--- src/rtl/mig_tt_sweeper_pkg.sv ---
// mig_tb_pkg: shared sweep state encoding, latency bound and truth-table width helper
package mig_tb_pkg;
  typedef enum logic [1:0] {IDLE, DRIVE, DRAIN, DONE} state_t;
  localparam int MAX_LATENCY = 7;
  function automatic int tt_width(input int n);
    return 1 << n;
  endfunction
endpackage

--- src/rtl/mig_tt_sweeper_if.sv ---
// mig_tt_sweeper_if: stimulus/result bundle between a sweeper and its netlist-side harness
interface mig_tt_sweeper_if #(parameter int NUM_PI = 5);
  localparam int TT_W = mig_tb_pkg::tt_width(NUM_PI);
  logic start;
  logic [TT_W-1:0] expected_tt;
  logic [NUM_PI-1:0] pi;
  logic po;
  logic busy;
  logic done;
  logic pass;
  logic [TT_W-1:0] captured_tt;
  logic [NUM_PI:0] mismatch_cnt;
  logic [NUM_PI-1:0] first_bad;
  modport master (output start, expected_tt, po, input pi, busy, done, pass, captured_tt, mismatch_cnt, first_bad);
  modport slave (input start, expected_tt, po, output pi, busy, done, pass, captured_tt, mismatch_cnt, first_bad);
endinterface

--- src/rtl/mig_sample_delay.sv ---
// mig_sample_delay: LATENCY-deep valid+index shift register matching the netlist pipeline
module mig_sample_delay #(
  parameter int LATENCY = 0,
  parameter int W = 5
) (
  input  logic clk,
  input  logic rst_n,
  input  logic in_v,
  input  logic [W-1:0] in_idx,
  output logic out_v,
  output logic [W-1:0] out_idx
);
  if (LATENCY == 0) begin : g_wire
    logic unused_clk_rst;
    assign unused_clk_rst = clk ^ rst_n;
    assign out_v = in_v;
    assign out_idx = in_idx;
  end else begin : g_sr
    logic [LATENCY-1:0] v;
    logic [W-1:0] ix [LATENCY];
    always_ff @(posedge clk or negedge rst_n)
      if (!rst_n) begin
        v <= '0;
        for (int i = 0; i < LATENCY; i++) ix[i] <= '0;
      end else begin
        v[0] <= in_v;
        ix[0] <= in_idx;
        for (int i = 1; i < LATENCY; i++) begin
          v[i] <= v[i-1];
          ix[i] <= ix[i-1];
        end
      end
    assign out_v = v[LATENCY-1];
    assign out_idx = ix[LATENCY-1];
  end
endmodule

--- src/rtl/mig_tt_sweeper.sv ---
// mig_tt_sweeper: drives all input vectors into a netlist and checks po0 against a golden truth table
module mig_tt_sweeper import mig_tb_pkg::*; #(
  parameter int NUM_PI = 5,
  parameter int LATENCY = 0
) (
  input logic clk,
  input logic rst_n,
  mig_tt_sweeper_if.slave bus
);
  localparam int TT_W = tt_width(NUM_PI);
  state_t state;
  logic [NUM_PI:0] drv_idx;
  logic [TT_W-1:0] exp_q;
  logic [2:0] dcnt;
  logic drv_v;
  logic tap_v;
  logic [NUM_PI-1:0] tap_idx;
  assign drv_v = state == DRIVE;
  // pi itself is the first delay entry, so the tap lines up with po after LATENCY stages
  mig_sample_delay #(.LATENCY(LATENCY), .W(NUM_PI)) u_dly (
    .clk(clk),
    .rst_n(rst_n),
    .in_v(drv_v),
    .in_idx(bus.pi),
    .out_v(tap_v),
    .out_idx(tap_idx)
  );
  always_ff @(posedge clk or negedge rst_n)
    if (!rst_n) begin
      state <= IDLE;
      drv_idx <= '0;
      exp_q <= '0;
      dcnt <= '0;
      bus.pi <= '0;
      bus.busy <= 1'b0;
      bus.done <= 1'b0;
      bus.pass <= 1'b0;
      bus.captured_tt <= '0;
      bus.mismatch_cnt <= '0;
      bus.first_bad <= '0;
    end else begin
      bus.done <= 1'b0;
      case (state)
        IDLE: if (bus.start) begin
          state <= DRIVE;
          exp_q <= bus.expected_tt;
          bus.captured_tt <= '0;
          bus.mismatch_cnt <= '0;
          bus.first_bad <= '0;
          bus.pass <= 1'b0;
          bus.busy <= 1'b1;
          bus.pi <= '0;
          drv_idx <= (NUM_PI+1)'(1);
        end
        DRIVE: if (drv_idx == (NUM_PI+1)'(TT_W)) begin
          state <= DRAIN;
          dcnt <= '0;
        end else begin
          bus.pi <= drv_idx[NUM_PI-1:0];
          drv_idx <= drv_idx + (NUM_PI+1)'(1);
        end
        DRAIN: if (dcnt == 3'(LATENCY)) begin
          state <= DONE;
          bus.busy <= 1'b0;
          bus.done <= 1'b1;
          bus.pass <= bus.captured_tt == exp_q;
        end else dcnt <= dcnt + 3'd1;
        DONE: state <= IDLE;
      endcase
      if (tap_v) begin
        bus.captured_tt[tap_idx] <= bus.po;
        if (bus.po != exp_q[tap_idx]) begin
          bus.mismatch_cnt <= bus.mismatch_cnt + (NUM_PI+1)'(1);
          if (bus.mismatch_cnt == '0) bus.first_bad <= tap_idx;
        end
      end
    end
endmodule
--- src/flat_wrapper.sv ---
// flat-port wrapper written by rule: the top's interface ports become plain ports
module mig_tt_sweeper_flat import mig_tb_pkg::*;
#(
  parameter int NUM_PI = 5,
  parameter int LATENCY = 0
)
  (clk, rst_n, bus_start, bus_expected_tt, bus_po, bus_pi, bus_busy, bus_done, bus_pass, bus_captured_tt, bus_mismatch_cnt, bus_first_bad);
  mig_tt_sweeper_if #(.NUM_PI(NUM_PI)) bus_i ();
  input logic clk;
  input logic rst_n;
  input wire logic [$bits(bus_i.start)-1:0] bus_start;
  input wire logic [$bits(bus_i.expected_tt)-1:0] bus_expected_tt;
  input wire logic [$bits(bus_i.po)-1:0] bus_po;
  output wire logic [$bits(bus_i.pi)-1:0] bus_pi;
  output wire logic [$bits(bus_i.busy)-1:0] bus_busy;
  output wire logic [$bits(bus_i.done)-1:0] bus_done;
  output wire logic [$bits(bus_i.pass)-1:0] bus_pass;
  output wire logic [$bits(bus_i.captured_tt)-1:0] bus_captured_tt;
  output wire logic [$bits(bus_i.mismatch_cnt)-1:0] bus_mismatch_cnt;
  output wire logic [$bits(bus_i.first_bad)-1:0] bus_first_bad;
  assign bus_i.start = bus_start;
  assign bus_i.expected_tt = bus_expected_tt;
  assign bus_i.po = bus_po;
  assign bus_pi = bus_i.pi;
  assign bus_busy = bus_i.busy;
  assign bus_done = bus_i.done;
  assign bus_pass = bus_i.pass;
  assign bus_captured_tt = bus_i.captured_tt;
  assign bus_mismatch_cnt = bus_i.mismatch_cnt;
  assign bus_first_bad = bus_i.first_bad;
  mig_tt_sweeper #(.NUM_PI(NUM_PI), .LATENCY(LATENCY)) u_core (.clk(clk), .rst_n(rst_n), .bus(bus_i));
endmodule
--- config.mk ---
export PLATFORM = ihp-sg13g2
export DESIGN_NAME = mig_tt_sweeper_flat
export DESIGN_NICKNAME = d
export VERILOG_FILES = /design/src/rtl/mig_tt_sweeper_pkg.sv /design/src/rtl/mig_tt_sweeper_if.sv /design/src/rtl/mig_sample_delay.sv /design/src/rtl/mig_tt_sweeper.sv /design/src/flat_wrapper.sv
export SDC_FILE = /design/constraint.sdc
export NUM_CORES = 1
export LEC_CHECK = 0
export BUFFER_PORTS_ARGS = -buffer_cell sg13g2_buf_2
export CAP_MARGIN = 15
export CORE_UTILIZATION = 45
export DETAILED_ROUTE_END_ITERATION = 8
export PLACE_DENSITY = 0.76
export RECOVER_POWER = 50
export SLEW_MARGIN = 20
export SYNTH_ARGS = -nofsm -noshare
export SYNTH_HDL_FRONTEND = slang
export SYNTH_HIERARCHICAL = 1
export SYNTH_SLANG_ARGS = --single-unit
export TNS_END_PERCENT = 50
--- constraint.sdc ---
create_clock -name clk -period 3.16 [get_ports clk]
set_clock_uncertainty 0.1 [all_clocks]
set_input_delay 0 -clock clk [delete_from_list [all_inputs] [get_ports clk]]
set_output_delay 0 -clock clk [all_outputs]
set_load 0.1 [all_outputs]
# Word level (Yosys, flattened, before mapping)
# Cells that the tools add are included.
[classes]
n_eq_ne = 11
magnitude_cmp = 2
muxes = 38
addsub = 3
n_reduce_logical = 12
[op_table]
columns = ["operator", "count"]
rows = [
  ["two-way mux 32 bit", 3],
  ["two-way mux 6 bit", 6],
  ["two-way mux 5 bit", 7],
  ["bitwise mux 32 bit", 1],
  ["equality test 32 bit", 1],
  ["adder 6 x 1 -> 6 bit (second input constant)", 2],
  ["case mux 6 bit (2 select lines)", 1],
  ["AND reduction 3 bit", 4],
  ["case mux 5 bit (2 select lines)", 1],
  ["two-way mux 1 bit", 8],
  ["inequality test 2 bit (second input constant)", 4],
  ["case mux 2 bit (4 select lines)", 1],
  ["equality test 6 bit (second input constant)", 1],
  ["logical NOT 6 bit", 1],
  ["less-than comparator 5 x 6 -> 1 bit (second input constant)", 1],
  ["two-way mux 2 bit", 3],
  ["two-way mux 3 bit", 2],
  ["case mux 3 bit (2 select lines)", 1],
  ["nonzero test 2 bit", 3],
  ["binary-select mux 1 bit (select 5 bit)", 1],
  ["demux 1 bit (select 5 bit)", 1],
  ["greater-or-equal comparator 5 x 1 -> 1 bit (second input constant)", 1],
  ["equality test 2 bit (second input constant)", 2],
  ["case mux 1 bit (2 select lines)", 2],
  ["8 further kinds", 8],
]
[word_totals]
out_inout_bits = 51
inputBits = 36
ff_bits = 94
word_cells = 77

# Depth between registers and ports, before layout
# Gate-level depths: netlist of the first run.
[logic_depth]
ltp_word = 6
depth_mapped = 11
depth_no_buf = 7

# Cells and area by module
# Netlist of the first run, hierarchy kept.
[modules_own_cells]
columns = ["module", "n_inst", "seq_area_each_um2", "area_each_um2", "cells_per_inst"]
rows = [
  ["mig_tt_sweeper", 1, 4604.9, 8797.8, 488],
  ["mig_sample_delay", 1, 0.0, 43.5, 6],
]

# Least setup slack after synthesis of the first run
# OpenSTA, ideal clock, no wires.
[synth_timing]
path_type = "register to register"
start = "reg u_core/bus.pi[0] (netlist name)"
end = "reg u_core/bus.first_bad[0] (netlist name)"
path_slack_ns = 1.050
synth_period_minus_slack_ns = 2.110
t_arrival_ns = 1.893
required_ns = 2.942
path_stages_with_launch = 12
n_path_buf = 4
setup_ns = 0.118
cell_sequence = "dfrbpq_1 -> buf_1 -> buf_8 -> buf_16 -> mux2_1 -> a221oi_1 -> nor4_2 -> a221oi_1 -> mux2_2 -> or4_1 -> buf_4 -> mux2_1"
[synth_via]
elab_chain_cells = 5
word_cells_on_any_way = 6
classes_between = "1 x eq/ne; 5 x mux"
[synth_rtl]
columns = ["item", "line_no", "text"]
rows = [
  ["binary-select mux 1 bit (select 5 bit)", "mig_tt_sweeper.sv:72", "if (bus.po != exp_q[tap_idx]) begin"],
  ["two-way mux 1 bit (not written as such)", "mig_tt_sweeper.sv:72", ""],
  ["inequality test 1 bit", "mig_tt_sweeper.sv:72", ""],
  ["two-way mux 5 bit *", "mig_tt_sweeper.sv:72", ""],
  ["two-way mux 5 bit *", "mig_tt_sweeper.sv:70", "if (tap_v) begin"],
]
# Mark *: on every way between the ends. The rest lies on a longest branch, timed or not. The select of a mux whose other input is x is not followed.
# A chain may end at the register's enable or synchronous reset.

# Final worst setup path of the first run
[layout_timing]
start = "reg u_core/bus.pi[0] (netlist name)"
end = "reg u_core/bus.first_bad[1] (netlist name)"
[layout_via]
elab_chain_cells = 5
[layout_rtl]
columns = ["item", "line_no"]
rows = [
  ["binary-select mux 1 bit (select 5 bit)", "mig_tt_sweeper.sv:72"],
  ["two-way mux 1 bit (not written as such)", "mig_tt_sweeper.sv:72"],
  ["inequality test 1 bit", "mig_tt_sweeper.sv:72"],
  ["two-way mux 5 bit", "mig_tt_sweeper.sv:72"],
  ["two-way mux 5 bit", "mig_tt_sweeper.sv:70"],
]
# No other way between the ends. The select of a mux whose other input is x is not followed.

==> summary.md, run 1 <==
| Metric | Value |
|---|---|
| Worst-path clk slew | 30 ps |
| Most common cell in the netlist | dfrbpq_1 |
| Cell-internal power | 3.78 mW |
| Buffers and inverters on the worst path | 2 |
| Worst hold slack | 155 ps |
| Share of power burned in registers | 44.2% |
| Power consumption | 5.95 mW |
| Nets | 675 |
| Hold WC Path Type | input port to register |
| Post-Syn Nets | 530 |
| Syn avg cell area | 17.9 sq um |
| Worst-case headroom to the max-slew limit | 81.7% |
| Antenna diode count | 0 |
| Yosys top cell by area | dfrbpq_1 |
| Hold Fails Final Rpt | 0 |
| CTS tree | done |
| Comb pwr share | 37.1% |
| Cts hold-fix bufs | 35 |
| Via-to-Cell Ratio | 6.18 |
| Post-Syn Area | 8840 sq um |
| Stages on the worst setup path | 9 |
| Setup tns final | 0 ps |
| Die Y | 175 um |
| Num tapcells | 0 |
| Hold path cells | 3 |
| Dpl hpwl | 14.3 mm |
| # setup viols final | 0 |
| Critical Path Source Type | register |
| WS Path Type | register to register |
| Share of cells above drive strength 1 | 8.92% |
| Failing checks | fanout limit |
| Starting density of the core | 46.5% |
| Post-synthesis cell count | 494 |
| Syn-to-layout area delta | 22.1% |
| Synthesized flop and latch total | 94 |
| Arr. time, crit path | 2330 ps |
| Max cap viols | 0 |
| Vias | 3946 |
| IO Pins | 87 |
| Pins over their slew limit | 0 |
| Crit-path cells | buf_1 -> buf_1 -> mux2_1 -> a221oi_1 -> nor4_2 -> a221oi_1 -> mux2_2 -> or4_1 -> mux2_1 |
| GPL Wtd Cong | 0.506 |
| Vias in the first global route | 4068 |
| Ranking of synthesized cells by area | dfrbpq_1 52%, mux2_1 11%, nand2_1 6.4%, xor2_1 5.1%, o21ai_1 4.2% |
| CTS H-Tree Depth | 4 |
| Design area | 10800 sq um |
| Static leakage | 596 nW |
| Status | finished, violations left |
| Number of gates resized after CTS | 0 |
| Ys flop type | dfrbpq_1 |
| Final period utilization | 71.4% |
| Net load switching power | 2.18 mW |
| Part of the Yosys area used for sequential elements | 52.1% |
| Max-fanout violation count | 1 |
| Port buffer count | 86 |
| Max Freq | 443 MHz |
| Number of DRC markers in iteration 0 | 162 |
| Placed insts | 585 |
| Worst-Skew Late Latency | 300 ps |
| Pin count of the biggest net entering global routing | 17 |
| Count of cell types in the netlist | 31 |
| Detail Route Antenna Nets | 0 |
| Clock power frac | 18.6% |
| Post-layout min period | 2260 ps |
| Area of the die | 30700 sq um |
| Initial antenna violation count | 0 |
| Slowest CP cell | or4_1 |
| Least-Margin Pin Slew | 459 ps |
| Placed Area | 9550 sq um |
| Switching Share | 36.5% |
| Worst vdd ir | 10.2 mV |
| Num CTS Buffers | 17 |
| # DRC | 0 |
| Max FO, Critical Path | 8 |
| First-pass GRT wire length | 28.2 mm |
| Total grt overflow | 0 |
| # rows | 36 |
| Die extent in x | 175 um |
| YS warnings | 5 |
| CP top delay family | multiplexers |
| Non-Filler Instances | 639 |
| Unrepaired setup endpoints after global routing | false |
| Routed wire length | 18.4 mm |
| Worst R2R Path Depth | 9 |
| Wire per inst | 28.7 um |
| Share of the synthesized area in the top cell type | 52.1% |
| Total GRT Usage | 8.19% |
| PD cells | 552 nW/um^2 |
| Root Buffer | buf_8 |
| Req. time, crit path | 3240 ps |
| # clock sinks | 94 |
| Clk buf depth | 2 |
| # Post-CTS Setup Buffers | 0 |
| Endpoint type of the worst setup path | register |
| DRT Pass-1 Iters | 4 |
| Core box area | 19000 sq um |
| CP peak stage delay | 300 ps |
| Synth cell count leaders | 94 x dfrbpq_1, 78 x nand2_1, 53 x mux2_1 |
-- final timing paths --
kind	start	to	slack, ps
min	bus_expected_tt[6]	u_core/exp_q[6]	160
min in group asynchronous	rst_n	u_core/exp_q[12]	270
min reg2reg	u_core/bus.pass	u_core/bus.pass	200
max reg2reg	u_core/bus.pi[0]	u_core/bus.first_bad[1]	900
max in group asynchronous	rst_n	u_core/bus.mismatch_cnt[1]	1720
max	u_core/bus.pi[0]	u_core/bus.first_bad[1]	900
-- cell families (layout without fill, tap and decap cells) --
kind of cell              after synthesis  in the layout  synth area share [%]
AOI/OAI and AO/OA                      65             65                  7.26
xor gates and xnor gates               38             38                  6.24
buffers and inverters                  50            195                  5.05
DFF                                    94             94                  52.1
muxes                                  54             54                  11.1
and+or+nand+nor                       193            193                  18.3
-- cell type report --
| cell class | instances | area (sq um) |
|---|---|---|
| Fill cell | 971 | 8210 |
| Sequential cell | 94 | 4600 |
| Multi-Input combinational cell | 350 | 3790 |
| Timing Repair Buffer | 163 | 1570 |
| Clock buffer | 17 | 749 |
| Inverter | 13 | 70.8 |
| Clock inverter | 2 | 10.9 |
-- worst register-to-register path: cells and delay by family (launching register included) --
kind	cells	stage delay (ps)
mux	3	640
flops	1	270
buf+inv	2	430
compound gates	2	320
simple gates	2	390
-- power by group through the flow --
stage,Clock [mW],Combinational (mW),Sequential (mW)
4_1_cts,1.12,2.26,2.64
3_5_place_dp,0,2.22,2.65
5_1_grt,1.17,2.35,2.68
3_3_place_gp,0,2.18,2.65
6_report,1.11,2.21,2.63
2_1_floorplan,0,1.09,3.29
-- cells in the final DEF, fill, tap and decap left out, drive strengths merged, types with 7 or more instances in the layout --
cell | synthesis | routed
nor4 | 9 | 9
nor2 | 39 | 39
dlygate4sd3 | 0 | 35
buf | 37 | 145
nand2 | 78 | 78
o21ai | 41 | 41
dfrbpq | 94 | 94
xor2 | 31 | 31
nor2b | 7 | 7
or2 | 7 | 7
xnor2 | 7 | 7
mux2 | 54 | 54
nand2b | 10 | 10
inv | 13 | 15
a21oi | 10 | 10
nand3 | 16 | 16
and2 | 11 | 11
-- state kept, by name, indices dropped and copies added, names as in the netlist --
register	count
u_core/bus.pi	5
u_core/bus.done	1
u_core/bus.busy	1
u_core/dcnt	3
u_core/drv_idx	6
u_core/exp_q	32
u_core/bus.mismatch_cnt	6
u_core/bus.pass	1
u_core/bus.first_bad	5
u_core/state	2
u_core/bus.captured_tt	32
-- layer usage --
metal / GRT usage, % / vias up / wire, um
Metal1: - / 2024 / -
Metal2: 20.6 / 1842 / 9720
Metal3: 13.0 / 80 / 8220
Metal4: 0 / 0 / 428
Metal5: 0 / - / 0
-- metrics by stage --
stage | util, % | setup slack, ps
finish | 56.8 | 904
global route | 56.8 | 801
CTS | 57.3 | 932
detailed placement | 50.2 | 940
global placement | 50.2 | 1030
floorplan | - | 1050
Power figures use the tool's default switching activity.
==> run 2, diff against run 1 <==
--- a/config.mk
+++ b/config.mk
@@ -9,7 +9,7 @@
 export CAP_MARGIN = 15
 export CORE_UTILIZATION = 45
 export DETAILED_ROUTE_END_ITERATION = 8
-export PLACE_DENSITY = 0.76
+export PLACE_DENSITY = 0.79
 export RECOVER_POWER = 50
 export SLEW_MARGIN = 20
 export SYNTH_ARGS = -nofsm -noshare
==> constraint.sdc (replaced) <==
create_clock -name clk -period 1.9 [get_ports clk]
set_clock_uncertainty 0.1 [all_clocks]
set_input_delay 0 -clock clk [delete_from_list [all_inputs] [get_ports clk]]
set_output_delay 0 -clock clk [all_outputs]
set_load 0.1 [all_outputs]
==> run 2 against run 1 <==
Compared with the run above: the flow still finishes with violations (fanout limit); sequential power up 67%; global-route usage up 0.58 points; core utilization up 1.3 points; combinational power up 72%; power up 71%; sequential share of layout area down 0.85 points; non-clock buffer count up 14; design area up 2.2%; via count up 6.4%; critical path depth unchanged; flip-flop and latch count unchanged; worst hold slack worse by 12 ps; critical endpoint unchanged; largest power group unchanged; highest routed layer unchanged.
==> summary.md, run 2 (same netlist as run 1, synthesis figures left out) <==
| Metric | Value |
|---|---|
| Arr. time, crit path | 1900 ps |
| Reg2reg setup slack | 80 ps |
| Gr busiest metal | Metal2 |
| Max cap viols | 0 |
| Setup tns final | 0 ps |
| Failing checks | fanout limit |
| Core box area | 19000 sq um |
| Num tapcells | 0 |
| Metal3 Use GR | 13.2% |
| First-pass GRT wire length | 30.1 mm |
| Metal2 Use GR | 22.9% |
| Num CTS Buffers | 17 |
| PD cells | 921 nW/um^2 |
| Final period utilization | 95.7% |
| Starting density of the core | 46.5% |
| Initial antenna violation count | 0 |
| Wire per inst | 29.5 um |
| Post-layout util | 58.1% |
| GPL Wtd Cong | 0.518 |
| Total grt overflow | 0 |
| Pins over their slew limit | 0 |
| Detail Route Antenna Nets | 0 |
| Port buffer count | 86 |
| Routed wire length | 19.7 mm |
| # DRC | 0 |
| Root Buffer | buf_8 |
| Syn-to-layout area delta | 24.8% |
| Critical Path Source Type | register |
| Vias in the first global route | 4251 |
| Worst-path clk slew | 30 ps |
| Pin count of the biggest net entering global routing | 17 |
| # rows | 36 |
| Metal3 WL post-DR | 8.39 mm |
| Antenna diode count | 0 |
| Max-fanout violation count | 1 |
| Worst-case headroom to the max-slew limit | 82.6% |
| Area of the die | 30700 sq um |
| Die extent in x | 175 um |
| Max Freq | 550 MHz |
| CTS tree | done |
| Hold WC Path Type | input port to register |
| Req. time, crit path | 1980 ps |
| Least-Margin Pin Slew | 436 ps |
| Vias | 4197 |
| DRT Pass-1 Iters | 4 |
| # setup viols final | 0 |
| Worst vdd ir | 7.09 mV |
| Static leakage | 580 nW |
| Die Y | 175 um |
| # clock sinks | 94 |
| Total GRT Usage | 8.78% |
| Most frequent cells in the layout | 112 x buf_1, 89 x dfrbpq_1, 78 x nand2_1, 53 x mux2_1, 41 x o21ai_1 |
| WS Path Type | register to register |
| Hold Fails Final Rpt | 0 |
| CTS H-Tree Depth | 4 |
| Dpl hpwl | 14.8 mm |
| Nets | 689 |
| Metal2 wire length | 10.4 mm |
| Max FO, Critical Path | 8 |
| Status | finished, violations left |
| Commonest non-fill, non-tap cell in the layout | buf_1 |
| Post-layout min period | 1820 ps |
| Worst hold slack | 143 ps |
| Metal4 WL | 888 um |
| Endpoint type of the worst setup path | register |
| Number of DRC markers in iteration 0 | 314 |
| Top flop regs | u_core/bus.captured_tt (32), u_core/exp_q (32) |
| Metal4 Usage GRT | 0.236% |
| Clk buf depth | 2 |
| Via-to-Cell Ratio | 6.30 |
| IO Pins | 87 |
| Worst-Skew Late Latency | 300 ps |
| Share of cells above drive strength 1 | 10.2% |
==> run 2: worst max-delay path, stage by stage (launching register included) <==
cell,delay (ps)
dfrbpq_2,240
buf_1,150
mux2_1,190
a22oi_1,100
o21ai_1,80
a221oi_1,160
mux2_2,240
or4_1,200
buf_4,100
mux2_1,140
==> run 2: metal layers <==
metal	part of all wire, %	vias to the layer above
Metal1	-	2073
Metal2	53	1970
Metal3	43	154
Metal4	4.5	0
Metal5	0	-
==> run 2: final cells by class <==
cell class                      count  area [sq um]
Clock buffer                       30           844
Clock inverter                      2          10.9
Fill cell                         977          7970
Inverter                           13          70.8
Multi-Input combinational cell    350          3790
Sequential cell                    94          4610
Timing Repair Buffer              177          1710
==> run 2: where the power goes <==
group | switching (mW) | internal, mW
Combinational | 2.51 | 1.30
Sequential | 0.572 | 3.82
Clock | 0.625 | 1.34
Total | 3.71 | 6.45
==> run 2: through the flow <==
step	instances	cell area, sq um	total power [mW]	worst slack, ps
after floorplan	494	8860	7.32	-21.7
after global placement	591	9630	8.06	87.9
after detailed placement	591	9630	8.15	48.9
after CTS	658	11100	10.2	28.0
after global routing	666	11000	10.6	-14.1
final	666	11000	10.2	82.5
==> run 2: what timing repair did <==
action                                  in CTS  in global routing
gates resized for setup                      0                  1
endpoints found under the setup margin       0                  5
setup buffers                                0                  8
hold endpoints to repair                    59                  0
hold buffers                                35                  0
==> run 2: final timing paths <==
| path | startpoint | end | depth (start not counted) |
|---|---|---|---|
| min | bus_expected_tt[7] | u_core/exp_q[7] | 3 |
| max | u_core/bus.pi[0] | u_core/bus.first_bad[1] | 9 |
| min in group asynchronous | rst_n | u_core/bus.captured_tt[2] | 2 |
| max in group asynchronous | rst_n | u_core/bus.done | 5 |
| min reg2reg | u_core/bus.busy | u_core/bus.busy | 2 |
| max reg2reg | u_core/bus.pi[0] | u_core/bus.first_bad[1] | 9 |
==> run 3, diff against run 2 <==
--- a/config.mk
+++ b/config.mk
@@ -11,6 +11,7 @@
 export DETAILED_ROUTE_END_ITERATION = 8
 export PLACE_DENSITY = 0.79
 export RECOVER_POWER = 50
+export SETUP_SLACK_MARGIN = 0.5
 export SLEW_MARGIN = 20
 export SYNTH_ARGS = -nofsm -noshare
 export SYNTH_HDL_FRONTEND = slang
==> constraint.sdc (replaced) <==
create_clock -name clk -period 1.9 [get_ports clk]
set_clock_uncertainty 0.1 [all_clocks]
set_input_delay 0.095 -clock clk [delete_from_list [all_inputs] [get_ports clk]]
set_output_delay 0.095 -clock clk [all_outputs]
set_load 0.1 [all_outputs]
==> run 3 against run 2 <==
Compared with the run above: the run still ends with fanout limit unresolved; critical path depth unchanged; wire length down 2.8%; fmax up 1.7%; worst setup slack better by 31 ps; design area up 2.1%; via count down 0.52%; core utilization up 1.2 points; die area unchanged; register-to-register slack better by 30 ps; final cell count up 1.5%.
==> summary.md, run 3 (same netlist as run 1, synthesis figures left out) <==
| Metric | Value |
|---|---|
| Status | finished, violations left |
| Failing checks | fanout limit |
| Initial antenna violation count | 0 |
| Req. time, crit path | 1970 ps |
| Max Freq | 560 MHz |
| Least-Margin Pin Slew | 438 ps |
| Die extent in x | 175 um |
| Num tapcells | 0 |
| GPL Wtd Cong | 0.509 |
| Detail Route Antenna Nets | 0 |
| Syn-to-layout area delta | 27.4% |
| Clk buf depth | 2 |
| Hold Fails Final Rpt | 0 |
| Total GRT Usage | 8.53% |
| Hold WC Path Type | input port to register |
| Starting density of the core | 46.5% |
| Final period utilization | 94.0% |
| Max cap viols | 0 |
| Share of cells above drive strength 1 | 17.2% |
| Area of the die | 30700 sq um |
| Vias in the first global route | 4179 |
| Unrepaired setup endpoints after global routing | true |
| Pins over their slew limit | 0 |
| Worst vdd ir | 17.3 mV |
| Nets | 699 |
| Non-Filler Instances | 676 |
| WS Path Type | register to register |
| CTS tree | done |
| Metal2 wire length | 9.93 mm |
| Commonest non-fill, non-tap cell in the layout | buf_1 |
| Arr. time, crit path | 1860 ps |
| # DRC | 0 |
| # rows | 36 |
| Metal4 WL | 930 um |
| Pin count of the biggest net entering global routing | 17 |
| Worst-path clk slew | 30 ps |
| Max-fanout violation count | 1 |
| Most frequent cells in the layout | 104 x buf_1, 76 x nand2_1, 70 x dfrbpq_1, 57 x buf_2, 53 x mux2_1 |
| Worst-Skew Late Latency | 310 ps |
| Worst hold slack | 36.5 ps |
| Placed insts | 592 |
| Setup tns final | 0 ps |
| # setup viols final | 0 |
| Switching Share | 36.3% |
| Number of DRC markers in iteration 0 | 277 |
| CTS H-Tree Depth | 4 |
| PD cells | 917 nW/um^2 |
| Port buffer count | 86 |
| Static leakage | 571 nW |
| Total grt overflow | 0 |
| # clock sinks | 94 |
| Post-layout min period | 1790 ps |
| IO Pins | 87 |
| Metal3 WL post-DR | 8.21 mm |
| Die Y | 175 um |
| Worst-case headroom to the max-slew limit | 82.6% |
| Clock power frac | 18.9% |
| Comb pwr share | 38.3% |
| Via-to-Cell Ratio | 6.18 |
| Share of power burned in registers | 42.8% |
| Core box area | 19000 sq um |
| Dpl hpwl | 14.3 mm |
| Top flop regs | u_core/bus.captured_tt (32), u_core/exp_q (32) |
| Endpoint type of the worst setup path | register |
| Post-layout util | 59.3% |
| Root Buffer | buf_8 |
| First-pass GRT wire length | 29.3 mm |
| Wire per inst | 28.3 um |
| Num CTS Buffers | 17 |
| Top sig layer | Metal5 |
| Cell-internal power | 6.58 mW |
| Critical Path Source Type | register |
| Vias | 4175 |
| DRT Pass-1 Iters | 5 |
| Routed wire length | 19.1 mm |
| Antenna diode count | 0 |
| Net load switching power | 3.75 mW |
| Max FO, Critical Path | 7 |
## run 3: path summary, 6_finish.rpt
kind                       cells after the start                   endpoint        startpoint  slack [ps]
setup / recovery                               9    u_core/bus.first_bad[1]  u_core/bus.pi[0]         110
hold / removal                                 4            u_core/state[0]         bus_start          40
setup reg to reg                               9    u_core/bus.first_bad[1]  u_core/bus.pi[0]         110
hold reg to reg                                2            u_core/bus.pass   u_core/bus.pass         180
max in group asynchronous                      5           u_core/exp_q[23]             rst_n         710
min in group asynchronous                      3  u_core/bus.captured_tt[0]             rst_n         480
## run 3: worst max-delay path, stage by stage, from the launching register on
cell and delay (ps):
dfrbpq_2 230, buf_2 110, mux2_1 160, a221oi_1 190
nor4_2 80, a221oi_1 130, mux2_2 240, or4_1 190
buf_4 100, mux2_1 140
## run 3: stage by stage
stage,setup WS (ps),power [mW],instance area [sq um]
floorplan,-21.7,7.34,8890
global placement,103,8.08,9660
detailed placement,36.5,8.15,9660
CTS,114,10.3,11200
global route,47.5,10.8,11300
finish,113,10.3,11300
## run 3: timing repair
item / CTS / global route
pin swaps: 7 / 10
endpoints found under the hold margin: 36 / 3
endpoints found under the setup margin: 48 / 46
setup buffers: 8 / 10
resized for setup: 8 / 19
hold buffers: 33 / 1
## run 3: area by class of cell
class	count	area [sq um]
repair buffers	187	1830
inverters	13	70.8
flip-flops and latches	94	4650
clock inverters	2	10.9
fillers	962	7740
multi-input cells	350	3860
clock buffers	30	844
## run 3: routing by layer
metal,GRT usage [%],vias to the layer above
Metal1,-,2083
Metal2,22.5,1956
Metal5,0,-
Metal4,0.103,4
Metal3,12.6,132
## run 3: power groups by stage
stage,Combinational (mW),Sequential (mW),Clock (mW)
after floorplan,1.82,5.51,0
after detailed placement,3.71,4.44,0
final,3.96,4.42,1.96
after global placement,3.64,4.44,0
after global routing,4.19,4.51,2.08
after CTS,3.86,4.42,1.98
